[config.mk]
export PLATFORM = ihp-sg13g2
export DESIGN_NAME = usb_rx
export DESIGN_NICKNAME = d
export VERILOG_FILES = /design/src/rtl/usb_rx.sv
export SDC_FILE = /design/constraint.sdc
export NUM_CORES = 1
export LEC_CHECK = 0
export BUFFER_PORTS_ARGS = -buffer_cell sg13g2_buf_4
export CORE_MARGIN = 35
export CORE_UTILIZATION = 64
export CTS_CLUSTER_SIZE = 8
export DETAILED_ROUTE_END_ITERATION = 12
export GPL_TIMING_DRIVEN = 0
export PLACE_DENSITY = 0.87
export SETUP_SLACK_MARGIN = 0.3
export SLEW_MARGIN = 30
export SYNTH_ARGS = -nofsm -noshare
export SYNTH_HDL_FRONTEND = slang
export SYNTH_SLANG_ARGS = --single-unit
[constraint.sdc]
create_clock -name clk -period 2.45 [get_ports clk]
set_input_delay 0.735 -clock clk [delete_from_list [all_inputs] [get_ports clk]]
set_output_delay 0.735 -clock clk [all_outputs]
set_load 0.02 [all_outputs]
[src/rtl/usb_rx.sv]
// Full-speed USB receive path: line synchronisation, bit-timing recovery, NRZI decode,
// bit-unstuffing, SYNC/PID/EOP checking and byte assembly into the shared packet buffer.
module usb_rx #(
  parameter int CLKS_PER_BIT = 8,
  parameter int SAMPLE_POINT = 4,
  parameter int BUFFER_SIZE  = 64
) (
  input  logic       clk,
  input  logic       rst,
  input  logic       dp_in,
  input  logic       dm_in,
  input  logic [6:0] buffer_occupancy,
  output logic [7:0] rx_packet_data,
  output logic       store_rx_packet_data,
  output logic [2:0] rx_packet,
  output logic       rx_data_ready,
  output logic       rx_transfer_active,
  output logic       rx_error
);
  localparam int         TW       = $clog2(CLKS_PER_BIT);
  localparam logic [2:0] PID_NONE = 3'd7;

  typedef enum logic [2:0] {
    S_IDLE, S_SYNC, S_PID, S_DATA, S_EOP, S_DONE, S_ERR
  } state_t;

  state_t        state_q, state_d;
  logic          dp_meta_q, dm_meta_q, dp_q, dm_q, dp_prev_q, dm_prev_q;
  logic [TW-1:0] tmr_q, tmr_d;
  logic          prev_lvl_q, prev_lvl_d;
  logic [2:0]    ones_q, ones_d;
  logic [2:0]    bit_cnt_q, bit_cnt_d;
  logic [7:0]    shift_q, shift_d;
  logic [6:0]    byte_cnt_q, byte_cnt_d;
  logic          eop_wait_j_q, eop_wait_j_d;
  logic          err_se0_q, err_se0_d;
  logic [3:0]    jcnt_q, jcnt_d;
  logic [7:0]    data_q, data_d;
  logic          store_q, store_d;
  logic [2:0]    packet_q, packet_d;
  logic          ready_q, ready_d;
  logic          active_q, active_d;
  logic          error_q, error_d;

  logic       sample, is_se0, is_j, nrzi_bit, start, goto_err;
  logic [7:0] byte_now;
  logic [2:0] pid_kind;

  // Maps a received PID byte to its packet type; PID_NONE marks an invalid PID.
  function automatic logic [2:0] decode_pid(input logic [7:0] pid);
    logic [2:0] kind;
    case (pid[3:0])
      4'b0001: kind = 3'd0;
      4'b1001: kind = 3'd1;
      4'b0011: kind = 3'd2;
      4'b1011: kind = 3'd3;
      4'b0010: kind = 3'd4;
      4'b1010: kind = 3'd5;
      4'b1110: kind = 3'd6;
      default: kind = PID_NONE;
    endcase
    if (pid[7:4] != ~pid[3:0]) kind = PID_NONE;
    return kind;
  endfunction

  function automatic logic len_ok(input logic [2:0] kind, input logic [6:0] n);
    case (kind)
      3'd0, 3'd1:       return n == 7'd2;
      3'd2, 3'd3:       return n <= 7'(BUFFER_SIZE);
      3'd4, 3'd5, 3'd6: return n == 7'd0;
      default:          return 1'b0;
    endcase
  endfunction

  assign sample   = (tmr_q == TW'(SAMPLE_POINT));
  assign is_se0   = !dp_q && !dm_q;
  assign is_j     = dp_q && !dm_q;
  assign nrzi_bit = (dp_q == prev_lvl_q);
  assign byte_now = {nrzi_bit, shift_q[7:1]};
  assign pid_kind = decode_pid(byte_now);
  assign start    = dp_prev_q && !dm_prev_q && !dp_q && dm_q;

  // NOTE: every variable gets a default before the case so no latches are inferred.
  always_comb begin
    state_d      = state_q;
    tmr_d        = (dp_q != dp_prev_q || tmr_q == TW'(CLKS_PER_BIT - 1)) ? '0 : tmr_q + TW'(1);
    prev_lvl_d   = prev_lvl_q;
    ones_d       = ones_q;
    bit_cnt_d    = bit_cnt_q;
    shift_d      = shift_q;
    byte_cnt_d   = byte_cnt_q;
    eop_wait_j_d = eop_wait_j_q;
    err_se0_d    = (state_q == S_ERR) ? err_se0_q : 1'b0;
    jcnt_d       = (state_q == S_ERR) ? jcnt_q : 4'd0;
    data_d       = data_q;
    store_d      = 1'b0;
    packet_d     = packet_q;
    ready_d      = 1'b0;
    error_d      = error_q;
    goto_err     = 1'b0;

    unique case (state_q)
      S_IDLE: if (start) begin
        state_d    = S_SYNC;
        prev_lvl_d = 1'b1;
        ones_d     = '0;
        bit_cnt_d  = '0;
        byte_cnt_d = '0;
        error_d    = 1'b0;
      end
      S_SYNC, S_PID, S_DATA: if (sample) begin
        if (is_se0) begin
          if (state_q == S_DATA) begin
            state_d      = S_EOP;
            eop_wait_j_d = 1'b0;
          end else goto_err = 1'b1;
        end else begin
          prev_lvl_d = dp_q;
          if (ones_q == 3'd6) begin
            // Stuffed bit: must be a 0 and never reaches the shifter.
            ones_d = '0;
            if (nrzi_bit) goto_err = 1'b1;
          end else begin
            ones_d    = nrzi_bit ? ones_q + 3'd1 : 3'd0;
            shift_d   = byte_now;
            bit_cnt_d = bit_cnt_q + 3'd1;
            case (state_q)
              S_SYNC: begin
                if (nrzi_bit != (bit_cnt_q == 3'd7)) goto_err = 1'b1;
                else if (bit_cnt_q == 3'd7)        state_d  = S_PID;
              end
              S_PID: if (bit_cnt_q == 3'd7) begin
                if (pid_kind != PID_NONE) begin
                  packet_d = pid_kind;
                  state_d  = S_DATA;
                end else goto_err = 1'b1;
              end
              S_DATA: if (bit_cnt_q == 3'd7) begin
                if (buffer_occupancy == 7'(BUFFER_SIZE)) goto_err = 1'b1;
                else begin
                  store_d = 1'b1;
                  data_d  = byte_now;
                  if (byte_cnt_q != 7'h7f) byte_cnt_d = byte_cnt_q + 7'd1;
                end
              end
              default: ;
            endcase
          end
        end
      end
      S_EOP: if (sample) begin
        if (!eop_wait_j_q) begin
          if (is_se0) eop_wait_j_d = 1'b1;
          else        goto_err     = 1'b1;
        end else if (is_j && bit_cnt_q == 3'd0 && len_ok(packet_q, byte_cnt_q)) begin
          state_d = S_DONE;
          ready_d = 1'b1;
        end else goto_err = 1'b1;
      end
      S_DONE: state_d = S_IDLE;
      S_ERR: if (sample) begin
        if (is_se0) begin
          err_se0_d = 1'b1;
          jcnt_d    = '0;
        end else if (is_j) begin
          if (err_se0_q || jcnt_q == 4'd15) state_d = S_IDLE;
          else                              jcnt_d  = jcnt_q + 4'd1;
        end else jcnt_d = '0;
      end
      default: state_d = S_IDLE;
    endcase

    if (goto_err) begin
      state_d = S_ERR;
      error_d = 1'b1;
    end
    active_d = (state_d == S_SYNC) || (state_d == S_PID) || (state_d == S_DATA) || (state_d == S_EOP);
  end

  // NOTE: the two-flop synchroniser idles at J so reset never looks like a start edge.
  always_ff @(posedge clk) begin
    if (rst) begin
      {dp_meta_q, dp_q, dp_prev_q} <= 3'b111;
      {dm_meta_q, dm_q, dm_prev_q} <= 3'b000;
      state_q      <= S_IDLE;
      tmr_q        <= '0;
      prev_lvl_q   <= 1'b1;
      ones_q       <= '0;
      bit_cnt_q    <= '0;
      shift_q      <= '0;
      byte_cnt_q   <= '0;
      eop_wait_j_q <= 1'b0;
      err_se0_q    <= 1'b0;
      jcnt_q       <= '0;
      data_q       <= '0;
      store_q      <= 1'b0;
      packet_q     <= PID_NONE;
      ready_q      <= 1'b0;
      active_q     <= 1'b0;
      error_q      <= 1'b0;
    end else begin
      {dp_prev_q, dp_q, dp_meta_q} <= {dp_q, dp_meta_q, dp_in};
      {dm_prev_q, dm_q, dm_meta_q} <= {dm_q, dm_meta_q, dm_in};
      state_q      <= state_d;
      tmr_q        <= tmr_d;
      prev_lvl_q   <= prev_lvl_d;
      ones_q       <= ones_d;
      bit_cnt_q    <= bit_cnt_d;
      shift_q      <= shift_d;
      byte_cnt_q   <= byte_cnt_d;
      eop_wait_j_q <= eop_wait_j_d;
      err_se0_q    <= err_se0_d;
      jcnt_q       <= jcnt_d;
      data_q       <= data_d;
      store_q      <= store_d;
      packet_q     <= packet_d;
      ready_q      <= ready_d;
      active_q     <= active_d;
      error_q      <= error_d;
    end
  end

  assign rx_packet_data       = data_q;
  assign store_rx_packet_data = store_q;
  assign rx_packet            = packet_q;
  assign rx_data_ready        = ready_q;
  assign rx_transfer_active   = active_q;
  assign rx_error             = error_q;
endmodule

[ihp-sg13g2_excerpts/config.mk]
# From ihp-sg13g2/config.mk (excerpt)
# The design's config.mk overrides what is set with ?=.
export DONT_USE_CELLS += \
sg13g2_lgcp_1 \
sg13g2_sighold \
sg13g2_slgcp_1 \
sg13g2_dfrbp_2
export CORE_MARGIN ?= 17.5
export PLACE_DENSITY ?= 0.65
export MIN_ROUTING_LAYER    ?= Metal2
export MAX_ROUTING_LAYER    ?= Metal5
[ihp-sg13g2_excerpts/tech.lef]
# From ihp-sg13g2/lef/sg13g2_tech.lef (excerpt)
LAYER Metal2
  TYPE ROUTING ;
  DIRECTION VERTICAL ;
  PITCH 0.48 ;
  WIDTH 0.20 ;
END Metal2
LAYER Metal3
  TYPE ROUTING ;
  DIRECTION HORIZONTAL ;
  PITCH 0.42 ;
  WIDTH 0.20 ;
END Metal3
LAYER Metal4
  TYPE ROUTING ;
  DIRECTION VERTICAL ;
  PITCH 0.48 ;
  WIDTH 0.20 ;
END Metal4
LAYER Metal5
  TYPE ROUTING ;
  DIRECTION HORIZONTAL ;
  PITCH 0.42 ;
  WIDTH 0.20 ;
END Metal5
# From ihp-sg13g2/lef/sg13g2_stdcell.lef (excerpt)
SITE CoreSite
  CLASS CORE ;
  SIZE 0.48 BY 3.78 ;
END CoreSite
[ihp-sg13g2_excerpts/setRC.tcl]
# From ihp-sg13g2/setRC.tcl (excerpt)
# Resistance in kohm and capacitance in pF, per um of wire. Final timing uses extracted values instead.
set_layer_rc -layer Metal2 -resistance 2.53519E-03 -capacitance 1.69121E-04
set_layer_rc -layer Metal3 -resistance 1.54329E-03 -capacitance 1.82832E-04
set_layer_rc -layer Metal4 -resistance 6.31424E-04 -capacitance 1.66454E-04
set_layer_rc -layer Metal5 -resistance 6.84051E-04 -capacitance 8.57431E-05
set_wire_rc -signal -resistance 2.07259E-03 -capacitance 1.73072E-04
set_wire_rc -clock -resistance 2.48603E-03 -capacitance 1.44812E-04
[ihp-sg13g2_excerpts/cells.lib]
/* Parts of the Liberty data used for synthesis and timing (excerpt, values as in the source).
   Cells: for some kinds of gate, the type with the most instances after synthesis (run 1). It also
   covers part of the worst setup path after synthesis (run 1). Some of that path's arcs have their
   delay table, with only the index points near the path's slews and loads. Of an arc's conditions,
   only those that set its delay on the path are kept. The other tables are samples, cut to their
   first index points. Other cells, attributes and tables are omitted. */
/* ihp-sg13g2/lib/sg13g2_stdcell_typ_1p20V_25C.lib */
library (sg13g2_stdcell_typ_1p20V_25C) {
  delay_model : table_lookup;
  capacitive_load_unit (1,pf);
  leakage_power_unit : "1pW";
  time_unit : "1ns";
  voltage_unit : "1V";
  input_threshold_pct_fall : 50;
  input_threshold_pct_rise : 50;
  nom_temperature : 25;
  nom_voltage : 1.2;
  output_threshold_pct_fall : 50;
  output_threshold_pct_rise : 50;
  slew_lower_threshold_pct_fall : 20;
  slew_lower_threshold_pct_rise : 20;
  slew_upper_threshold_pct_fall : 80;
  slew_upper_threshold_pct_rise : 80;
  operating_conditions (sg13g2_stdcell_typ_1p20V_25C) {
    process : 1;
    temperature : 25;
    voltage : 1.2;
  }
  lu_table_template (TIMING_DELAY_7x7ds1) {
    variable_1 : input_net_transition;
    variable_2 : total_output_net_capacitance;
  }
  power_lut_template (passive_POWER_7x1ds1) {
    variable_1 : input_transition_time;
  }
  cell (sg13g2_a21oi_1) {
    area : 9.072;
    cell_leakage_power : 114.477;
    pin (Y) {
      direction : "output";
      function : "!((A1*A2)+B1)";
      max_capacitance : 0.3;
    }
    pin (A1) {
      direction : "input";
      capacitance : 0.00301392;
      rise_capacitance : 0.00298592;
      fall_capacitance : 0.00304192;
    }
    pin (A2) {
      direction : "input";
      capacitance : 0.00304949;
      rise_capacitance : 0.00309582;
      fall_capacitance : 0.00300316;
    }
    pin (B1) {
      direction : "input";
      capacitance : 0.00287829;
      rise_capacitance : 0.0029488;
      fall_capacitance : 0.00280779;
    }
  }
  cell (sg13g2_and2_1) {
    area : 9.072;
    pin (X) {
      direction : "output";
      function : "(A*B)";
      max_capacitance : 0.3;
      timing () {
        related_pin : "B";
        timing_sense : positive_unate;
        timing_type : combinational;
        cell_fall (TIMING_DELAY_7x7ds1) {
          index_1 ("0.0186, 0.0966, 0.174");
          index_2 ("0.001, 0.0234, 0.039");
          values ( \
            "0.0614448, 0.117965, 0.153018", \
            "0.0973659, 0.155017, 0.190214", \
            "0.120862, 0.179861, 0.215178" \
          );
        }
      }
    }
    pin (A) {
      direction : "input";
      capacitance : 0.00254256;
      rise_capacitance : 0.00254437;
      fall_capacitance : 0.00254074;
    }
    pin (B) {
      direction : "input";
      capacitance : 0.00253612;
      rise_capacitance : 0.0025895;
      fall_capacitance : 0.00248274;
    }
  }
  cell (sg13g2_buf_1) {
    area : 7.2576;
    pin (X) {
      direction : "output";
      function : "A";
      max_capacitance : 0.3;
      timing () {
        related_pin : "A";
        timing_sense : positive_unate;
        timing_type : combinational;
        cell_rise (TIMING_DELAY_7x7ds1) {
          index_1 ("0.0186, 0.0966");
          index_2 ("0.039, 0.0648");
          values ( \
            "0.158891, 0.230819", \
            "0.192875, 0.26469" \
          );
        }
      }
    }
    pin (A) {
      direction : "input";
      capacitance : 0.00226339;
      rise_capacitance : 0.00229273;
      fall_capacitance : 0.00223405;
    }
  }
  cell (sg13g2_dfrbpq_1) {
    area : 48.9888;
    cell_leakage_power : 510.516;
    pin (Q) {
      direction : "output";
      function : "IQ";
      max_capacitance : 0.3;
    }
    pin (CLK) {
      direction : "input";
      capacitance : 0.00276968;
      rise_capacitance : 0.00296935;
      fall_capacitance : 0.00253673;
      internal_power () {
        rise_power (passive_POWER_7x1ds1) {
          index_1 ("0.0186, 0.0966, 0.174");
          values ( \
            "0.0110468, 0.0106605, 0.0106869" \
          );
        }
      }
    }
    pin (D) {
      direction : "input";
      capacitance : 0.00141962;
      rise_capacitance : 0.00140953;
      fall_capacitance : 0.00142972;
    }
    pin (RESET_B) {
      direction : "input";
      capacitance : 0.00508666;
      rise_capacitance : 0.00509659;
      fall_capacitance : 0.00507838;
    }
    ff (IQ,IQN) {
      clear : "RESET_B'";
      clocked_on : "CLK";
      next_state : "D";
    }
  }
  cell (sg13g2_mux2_1) {
    area : 18.144;
    pin (X) {
      direction : "output";
      function : "(!S*A0)+(S*A1)";
      max_capacitance : 0.3;
      timing () {
        related_pin : "S";
        timing_sense : negative_unate;
        timing_type : combinational;
        when : "(A0 * !A1)";
        cell_fall (TIMING_DELAY_7x7ds1) {
          index_1 ("0.174, 0.3294");
          index_2 ("0.001, 0.0234");
          values ( \
            "0.193266, 0.259153", \
            "0.223782, 0.289763" \
          );
        }
      }
    }
    pin (A0) {
      direction : "input";
      capacitance : 0.00278055;
      rise_capacitance : 0.00282301;
      fall_capacitance : 0.00273808;
    }
    pin (A1) {
      direction : "input";
      capacitance : 0.00288461;
      rise_capacitance : 0.0029269;
      fall_capacitance : 0.00284232;
    }
    pin (S) {
      direction : "input";
      capacitance : 0.00505031;
      rise_capacitance : 0.00509659;
      fall_capacitance : 0.00500403;
    }
  }
  cell (sg13g2_nand2_1) {
    area : 7.2576;
    cell_leakage_power : 81.2456;
    pin (Y) {
      direction : "output";
      function : "!(A*B)";
      max_capacitance : 0.3;
    }
    pin (A) {
      direction : "input";
      capacitance : 0.00288593;
      rise_capacitance : 0.00292764;
      fall_capacitance : 0.00284422;
    }
    pin (B) {
      direction : "input";
      capacitance : 0.00297812;
      rise_capacitance : 0.00309603;
      fall_capacitance : 0.0028602;
    }
  }
  cell (sg13g2_nand3_1) {
    area : 9.072;
    pin (Y) {
      direction : "output";
      function : "!(A*B*C)";
      max_capacitance : 0.3;
      timing () {
        related_pin : "B";
        timing_sense : negative_unate;
        timing_type : combinational;
        cell_rise (TIMING_DELAY_7x7ds1) {
          index_1 ("0.0966, 0.174");
          index_2 ("0.001, 0.0234");
          values ( \
            "0.057047, 0.136423", \
            "0.0721303, 0.171405" \
          );
        }
        cell_fall (TIMING_DELAY_7x7ds1) {
          index_1 ("0.0186, 0.0966, 0.174");
          index_2 ("0.001, 0.0234");
          values ( \
            "0.0533148, 0.188643", \
            "0.0793009, 0.223065", \
            "0.0964369, 0.254611" \
          );
        }
      }
    }
    pin (A) {
      direction : "input";
      capacitance : 0.00287977;
      rise_capacitance : 0.00291574;
      fall_capacitance : 0.0028438;
    }
    pin (B) {
      direction : "input";
      capacitance : 0.00300949;
      rise_capacitance : 0.00311491;
      fall_capacitance : 0.00290407;
    }
    pin (C) {
      direction : "input";
      capacitance : 0.00297917;
      rise_capacitance : 0.00310025;
      fall_capacitance : 0.00285809;
    }
  }
  cell (sg13g2_nor2_1) {
    area : 7.2576;
    cell_leakage_power : 82.9235;
    pin (Y) {
      direction : "output";
      function : "!(A+B)";
      max_capacitance : 0.3;
    }
    pin (A) {
      direction : "input";
      capacitance : 0.00304068;
      rise_capacitance : 0.00301218;
      fall_capacitance : 0.00306918;
    }
    pin (B) {
      direction : "input";
      capacitance : 0.00291906;
      rise_capacitance : 0.00299277;
      fall_capacitance : 0.00284534;
    }
  }
  cell (sg13g2_nor4_1) {
    area : 10.8864;
    pin (Y) {
      direction : "output";
      function : "!(A+B+C+D)";
      max_capacitance : 0.3;
      timing () {
        related_pin : "A";
        timing_sense : negative_unate;
        timing_type : combinational;
        cell_rise (TIMING_DELAY_7x7ds1) {
          index_1 ("0.0186, 0.0966");
          index_2 ("0.001, 0.0234");
          values ( \
            "0.11587, 0.382602", \
            "0.141161, 0.408673" \
          );
        }
      }
    }
    pin (A) {
      direction : "input";
      capacitance : 0.00298675;
      rise_capacitance : 0.0029524;
      fall_capacitance : 0.00302109;
    }
    pin (B) {
      direction : "input";
      capacitance : 0.003003;
      rise_capacitance : 0.00299387;
      fall_capacitance : 0.00301212;
    }
    pin (C) {
      direction : "input";
      capacitance : 0.00297233;
      rise_capacitance : 0.00298617;
      fall_capacitance : 0.00295848;
    }
    pin (D) {
      direction : "input";
      capacitance : 0.00283259;
      rise_capacitance : 0.00292446;
      fall_capacitance : 0.00274073;
    }
  }
  cell (sg13g2_o21ai_1) {
    area : 9.072;
    cell_leakage_power : 126.64;
    pin (Y) {
      direction : "output";
      function : "!((A1+A2)*B1)";
      max_capacitance : 0.3;
    }
    pin (A1) {
      direction : "input";
      capacitance : 0.00337155;
      rise_capacitance : 0.00346418;
      fall_capacitance : 0.00327892;
    }
    pin (A2) {
      direction : "input";
      capacitance : 0.0033406;
      rise_capacitance : 0.00352754;
      fall_capacitance : 0.00315366;
    }
    pin (B1) {
      direction : "input";
      capacitance : 0.00320963;
      rise_capacitance : 0.00329962;
      fall_capacitance : 0.00311964;
    }
  }
  cell (sg13g2_or2_1) {
    area : 9.072;
    pin (X) {
      direction : "output";
      function : "(A+B)";
      max_capacitance : 0.3;
      timing () {
        related_pin : "B";
        timing_sense : positive_unate;
        timing_type : combinational;
        cell_rise (TIMING_DELAY_7x7ds1) {
          index_1 ("0.0186, 0.0966");
          index_2 ("0.001, 0.0234");
          values ( \
            "0.0521907, 0.117816", \
            "0.0863646, 0.152687" \
          );
        }
      }
    }
    pin (A) {
      direction : "input";
      capacitance : 0.00246875;
      rise_capacitance : 0.0024593;
      fall_capacitance : 0.00247819;
    }
    pin (B) {
      direction : "input";
      capacitance : 0.00229712;
      rise_capacitance : 0.00234896;
      fall_capacitance : 0.00224527;
    }
  }
}
**Cells and area after synthesis (run 1), for the excerpt's cell types**

Cells by type:

| cell | number | area (um^2) |
|---|---|---|
| dfrbpq_1 | 54 | 2645.4 |
| nor2_1 | 37 | 268.5 |
| nand2_1 | 32 | 232.2 |
| a21oi_1 | 26 | 235.9 |
| o21ai_1 | 16 | 145.2 |
| and2_1 | 13 | 117.9 |
| nand3_1 | 13 | 117.9 |
| buf_1 | 12 | 87.1 |
| mux2_1 | 9 | 163.3 |
| or2_1 | 7 | 63.5 |
| nor4_1 | 6 | 65.3 |
| types not in the excerpt (22) | 99 | 1124.8 |
| total | 324 | 5267.1 |

**Cell delays on the worst setup path before layout (run 1)**

OpenSTA, ideal clock, no wires.

- Kind: input to register
- Arrival at the input port: 0.7350 ns

Arc by arc:

| cell | timing arc | edge in and out | input transition (ns) | load capacitance (pF) | cell delay (ns) |
|---|---|---|---|---|---|
| nor4_1 | A->Y | fall->rise | 0.0000 | 0.0031 | 0.1350 |
| nand3_1 | B->Y | rise->fall | 0.1147 | 0.0088 | 0.1343 |
| nand3_1 | B->Y | fall->rise | 0.1041 | 0.0053 | 0.0742 |
| or2_1 | B->X | rise->rise | 0.0547 | 0.0023 | 0.0718 |
| buf_1 | A->X | rise->rise | 0.0216 | 0.0418 | 0.1679 |
| mux2_1 | S->X | rise->fall | 0.1778 | 0.0025 | 0.1984 |
| and2_1 | B->X | fall->fall | 0.0351 | 0.0014 | 0.0701 |

- Arrival: 1.5867 ns
- Data required time: 2.3328 ns
- Path slack: 0.7461 ns

==> results of run 1 <==
[final cells by class]
cell class | count | area share (%)
plain buffers | 16 | 2.53
multi-input cells | 243 | 38.5
inverters | 10 | 0.872
flip-flops and latches | 54 | 42.4
repair buffers | 37 | 7.21
clock inverters | 2 | 0.174
clock buffers | 9 | 2.09
tie cells | 54 | 6.28
[synth_stat cells (all sizes together), types with 2 or more instances]
master   n
dfrbpq  54
nor2    39
nand2   32
a21oi   26
buf     16
o21ai   16
and2    13
nand3   13
xor2    12
nor2b   11
nor3    11
inv     10
nand4   10
mux2     9
or2      8
nor4     7
xnor2    7
and3     6
nand2b   6
a221oi   5
a22oi    4
nand3b   3
or4      2
[logic make-up after synthesis]
group | after synthesis | synth area share (%)
simple gates | 163 | 27.6
flops | 54 | 50.2
compound gates | 52 | 9.68
buf+inv | 26 | 4.03
xor+xnor | 19 | 5.24
mux | 9 | 3.10
other cells | 1 | 0.138
[registers in the layout (all words and copies together), names as in the netlist, 3 cells and up]
register and flops:
ones_q 3, state_q 3, byte_cnt_q 7, jcnt_q 4, bit_cnt_q 3, rx_packet_data 8
shift_q 7, tmr_q 3, rx_packet 3
[how the worst min path moves through the flow]
stage	slack, ns	to	depth (start not counted)	startpoint
finish	0.27	dm_q	1	dm_meta_q
global route	0.29	dm_q	1	dm_meta_q
detailed placement	0.26	dm_q	1	dm_meta_q
floorplan	0.25	dm_q	1	dm_meta_q
CTS	0.27	dm_q	1	dm_meta_q
global placement	0.25	dm_q	1	dm_meta_q
[critical path, stage by stage, from the launching register on]
cell and delay [ns]:
dfrbpq_1 0.20, buf_8 0.08, buf_1 0.17, or2_2 0.17, nand4_1 0.12, buf_4 0.13, or2_1 0.12, o21ai_1 0.33
nand4_1 0.22, xor2_1 0.13, nor2_1 0.06
[through the flow]
step / hold WS, ns / std cells / cell area (µm²) / setup slack, ns
2_1_floorplan: 0.246 / 377 / 5650 / 0.746
3_3_place_gp: 0.250 / 402 / 6010 / 0.489
3_5_place_dp: 0.262 / 414 / 6100 / 0.399
4_1_cts: 0.273 / 425 / 6240 / 0.631
5_1_grt: 0.285 / 425 / 6240 / 0.502
6_report: 0.269 / 425 / 6240 / 0.622
[power groups by stage]
| stage | Sequential [mW] | Clock, mW | Combinational [mW] |
|---|---|---|---|
| 2_1_floorplan | 1.20 | 0 | 0.0339 |
| 3_3_place_gp | 1.20 | 0 | 0.0498 |
| 3_5_place_dp | 1.20 | 0 | 0.0534 |
| 4_1_cts | 1.19 | 0.325 | 0.0536 |
| 5_1_grt | 1.19 | 0.353 | 0.0618 |
| 6_report | 1.19 | 0.317 | 0.0549 |
[layer usage]
metal	track usage, %	routed length (µm)	up-vias	part of all wire [%]
Metal5	0	9	-	0.096
Metal4	0	523	4	5.6
Metal3	7.42	3880	102	42
Metal2	12.9	4940	1081	53
Metal1	-	-	1306	-
==> results.json, run 1 <==
{
  "ios": 26,
  "fin_util_pct": 79.6,
  "synth_top_area_cell": "dfrbpq_1",
  "cts-htree-levels": 3,
  "area_growth_pct": 18.5,
  "r2r_slack_ns": 0.62,
  "netlist.area_leader.share_pct": 50.2,
  "arrival_ns": 1.94,
  "synth_warnings": 1,
  "grt_pass1_vias": 2427,
  "pwr-share-clk_pct": 20.3,
  "multi_input_area_um2": 2400,
  "cellPowerDensity_nw_per_um2": 250,
  "finalHoldViolCount": 0,
  "clk_pin_slew_ns": 0.05,
  "grt_pass1_wl_um": 15000,
  "vias": 2493,
  "synth.area.top_cells": "dfrbpq_1 50%, nor2_1 5.1%, a21oi_1 4.5%",
  "dr.pass1.iters": 4,
  "cts_hold_buf": 0,
  "regArea_um2": 2650,
  "syn_inst": 324,
  "wl_um": 9360,
  "via_per_inst": 5.87,
  "wl_per_cell_um": 22.0,
  "setup_viol": 0,
  "r2r-end": "byte_cnt_q[3]",
  "fp.dieArea_um2": 25800,
  "die_h_um": 161,
  "outcome": "complete, no violations",
  "worstSetupEndpointType": "flop",
  "syn_avg_cell_area_um2": 16.3,
  "path_max_fanout": 8,
  "cts-resized-gates": 0,
  "drc": 0,
  "die_x_um": 161,
  "p_int_mw": 1.34,
  "slew_headroom_pct": 84.3,
  "r2r-start": "dp_q",
  "clk_path_buf_depth": 2,
  "drt_iter0_markers": 181,
  "drv_slew": 0,
  "hold_path_class": "reg -> reg",
  "leakagePower_nw": 132,
  "cp-endpoint": "byte_cnt_q[3]",
  "dp_hpwl_um": 7480,
  "ys_ff_latch": 54,
  "share_comb_of_total_power_pct": 3.5,
  "yosysUniqueCellTypes": 33,
  "cp.required_ns": 2.56,
  "initial_core_util_pct": 67.1,
  "grt_overflow": 0,
  "worst_pin_slew_ns": 0.395,
  "startpoint_type": "flop",
  "clk_latency_ns": 0.23,
  "ys.flop_type": "dfrbpq_1",
  "fmax_ghz": 0.547,
  "tns_ns": 0,
  "rsz0062_at_grt": "false",
  "post-route-period-util_pct": 74.6,
  "grt_max_degree": 9,
  "cap_violations": 0,
  "cp-startpoint": "dp_q",
  "postCtsSetupBuffers": 0,
  "cts-root-buf": "buf_4",
  "n_fill_cell": 333,
  "fin_skew_ns": 0.00965,
  "nets": 436,
  "fin_crit_ns": 1.83,
  "globalRouteTotalUtil_pct": 4.94,
  "antenna_found_initial": 0,
  "swShare_pct": 13.9,
  "syn-cell-area_um2": 5270,
  "drive_gt1_share_pct": 9.88,
  "placementRows": 23,
  "critPathKind": "reg -> reg",
  "antenna_left": 0,
  "yosysSeqAreaShare_pct": 50.2,
  "core_um2": 7850,
  "peakVddDrop_uv": 2200,
  "rr_worst_depth": 10,
  "cts_tree": "done",
  "numCtsBuffers": 9,
  "power_frac_seq_pct": 76.1,
  "final_cell_mix": "54 x dfrbpq_1, 54 x tiehi, 37 x nor2_1",
  "num_tap_cells": 0,
  "place_congestion": 0.507,
  "drv_fanout": 0,
  "clock-sinks": 54,
  "power_mw": 1.56,
  "p_sw_mw": 0.217,
  "portBuffers": 25,
  "antenna_cells": 0
}
No activity file was read; power rests on OpenSTA's default activity.
==> inputs of run 2 (changes only) <==
--- a/config.mk
+++ b/config.mk
@@ -7,11 +7,11 @@
 export LEC_CHECK = 0
 export BUFFER_PORTS_ARGS = -buffer_cell sg13g2_buf_4
 export CORE_MARGIN = 35
-export CORE_UTILIZATION = 64
+export CORE_UTILIZATION = 53
 export CTS_CLUSTER_SIZE = 8
 export DETAILED_ROUTE_END_ITERATION = 12
 export GPL_TIMING_DRIVEN = 0
-export PLACE_DENSITY = 0.87
+export PLACE_DENSITY = 0.77
 export SETUP_SLACK_MARGIN = 0.3
 export SLEW_MARGIN = 30
 export SYNTH_ARGS = -nofsm -noshare
==> constraint.sdc (replaced) <==
create_clock -name clk -period 1.5 [get_ports clk]
set_input_delay 0.45 -clock clk [delete_from_list [all_inputs] [get_ports clk]]
set_output_delay 0.45 -clock clk [all_outputs]
set_load 0.02 [all_outputs]
==> run 2 against run 1 <==
The flow now finishes with violations (negative setup slack); global-route usage is essentially flat; clock-buffer cell count is the same; via count grew 8.3%; sequential cell count is the same; combinational power grew 110%; critical path depth is the same; fmax grew 21%; die area grew 11%; first-iteration DRC count shrank 11%.
==> results.json, run 2 (synthesized netlist as in run 1, its figures left out) <==
{
  "outcome": "finished, violations left",
  "violations": "negative setup slack",
  "wl_metal2_um": 5350,
  "n_fill_cell": 416,
  "cellPowerDensity_nw_per_um2": 368,
  "post-route-period-util_pct": 101,
  "clk_path_buf_depth": 2,
  "fin_skew_ns": 0.00494,
  "placementRows": 25,
  "worst_pin_slew_ns": 0.232,
  "regArea_um2": 2650,
  "final_cell_mix": "54 x tiehi, 53 x dfrbpq_1, 39 x buf_1",
  "startpoint_type": "flop",
  "vias": 2701,
  "worstSetupEndpointType": "flop",
  "initial_core_util_pct": 56.1,
  "largest_reg_flops": 8,
  "min_to": "dm_q",
  "grt_max_degree": 9,
  "slew_headroom_pct": 90.7,
  "drive_gt1_share_pct": 21.6,
  "dp_hpwl_um": 7620,
  "grt_overflow": 0,
  "leakagePower_nw": 195,
  "multi_input_area_um2": 2540,
  "arrival_ns": 1.60,
  "rsz0062_at_grt": "true",
  "metal3WireLength_um": 4550,
  "place_congestion": 0.503,
  "setup_viol": 1,
  "r2r_slack_ns": -0.01,
  "portBuffers": 25,
  "critPathKind": "reg -> reg",
  "min_path_cells": 1,
  "antenna_left": 0,
  "antenna_cells": 0,
  "dpl.cell_count": 414,
  "globalRouteTotalUtil_pct": 4.93,
  "setup_ws_ns": -0.0139,
  "cts-htree-levels": 3,
  "cts_tree": "done",
  "clk_pin_slew_ns": 0.05,
  "nets": 479,
  "grt_pass1_wl_um": 16600,
  "r2r-start": "dp_q",
  "numCtsBuffers": 9,
  "area_growth_pct": 32.8,
  "min_from": "dm_meta_q",
  "clock-sinks": 54,
  "num_tap_cells": 0,
  "rr_worst_depth": 10,
  "stdcell_count": 468,
  "clk_latency_ns": 0.23,
  "drt_iter0_markers": 161,
  "fin_crit_ns": 1.51,
  "wl_per_cell_um": 22.9,
  "dr.pass1.iters": 4,
  "dp_slack_ns": -0.337,
  "cts_hold_buf": 0,
  "hold_path_class": "reg -> reg",
  "final_common_cell": "tiehi",
  "ios": 26,
  "grt_pass1_vias": 2571,
  "cts-root-buf": "buf_4",
  "cap_violations": 0,
  "wl_um": 10700,
  "fmax_ghz": 0.661,
  "cp.required_ns": 1.59,
  "die_x_um": 170,
  "antenna_found_initial": 0,
  "drv_fanout": 0,
  "fp.dieArea_um2": 28800,
  "wl_metal4_um": 798,
  "via_per_inst": 5.77,
  "r2r-end": "rx_transfer_active",
  "finalHoldViolCount": 0,
  "peakVddDrop_uv": 4580,
  "core_um2": 9390,
  "path_max_fanout": 6,
  "drc": 0,
  "die_h_um": 170,
  "drv_slew": 0
}
## run 2: through the flow
step                utilization [%]  hold slack [ns]  cell area, µm²  setup TNS, ns  power, mW
finish                         74.5            0.268            6990        -0.0139       2.57
global route                   74.5            0.277            6990         -0.592       2.66
floorplan                         -            0.246            5680              0       2.02
global placement               64.4            0.249            6050         -0.535       2.05
CTS                            72.1            0.270            6770              0       2.59
detailed placement             65.3            0.257            6130          -3.88       2.06
## run 2: how the worst max path moves through the flow
stage / startpoint / end / slack, ns / depth (start not counted)
after floorplan: buffer_occupancy[4] / state_q[1] / 0.11 / 7
after global placement: buffer_occupancy[4] / state_q[2] / -0.16 / 8
after detailed placement: state_q[0] / rx_transfer_active / -0.34 / 11
after CTS: dp_q / byte_cnt_q[0] / 0.04 / 12
after global routing: dp_q / rx_transfer_active / -0.12 / 9
final: dp_q / rx_transfer_active / -0.01 / 10
## run 2: final cells by class
cell class,instances,area share [%]
Timing Repair Buffer,80,14.5
Inverter,10,0.778
Clock inverter,2,0.156
Tie cell,54,5.60
Sequential cell,54,37.9
Multi-Input combinational cell,243,36.4
Clock buffer,9,1.87
Buffer,16,2.85
## run 2: metal layers
| metal | track usage (%) | part of all wire, % | up-vias |
|---|---|---|---|
| Metal2 | 12.1 | 50 | 1190 |
| Metal5 | 0 | 0.39 | - |
| Metal1 | - | - | 1391 |
| Metal4 | 0.275 | 7.4 | 3 |
| Metal3 | 7.76 | 42 | 117 |
## run 2: report_power, final
| part | switching (mW) | internal [mW] |
|---|---|---|
| clock network | 0.292 | 0.225 |
| logic | 0.0661 | 0.0518 |
| registers | 0.00740 | 1.93 |
## run 2: worst max-delay path: stages, from the launching register on
cell	delay (ns)
dfrbpq_2	0.19
buf_8	0.08
buf_16	0.07
nor2_2	0.09
and3_1	0.15
buf_2	0.11
a21oi_1	0.09
o21ai_1	0.15
nand4_1	0.18
xor2_1	0.14
nor4_2	0.12
## run 2: repair_timing
item | 4_1_cts | 5_1_grt
resized for setup | 37 | 33
setup endpoints to repair | 40 | 41
setup buffers | 36 | 7
pin swaps | 26 | 18
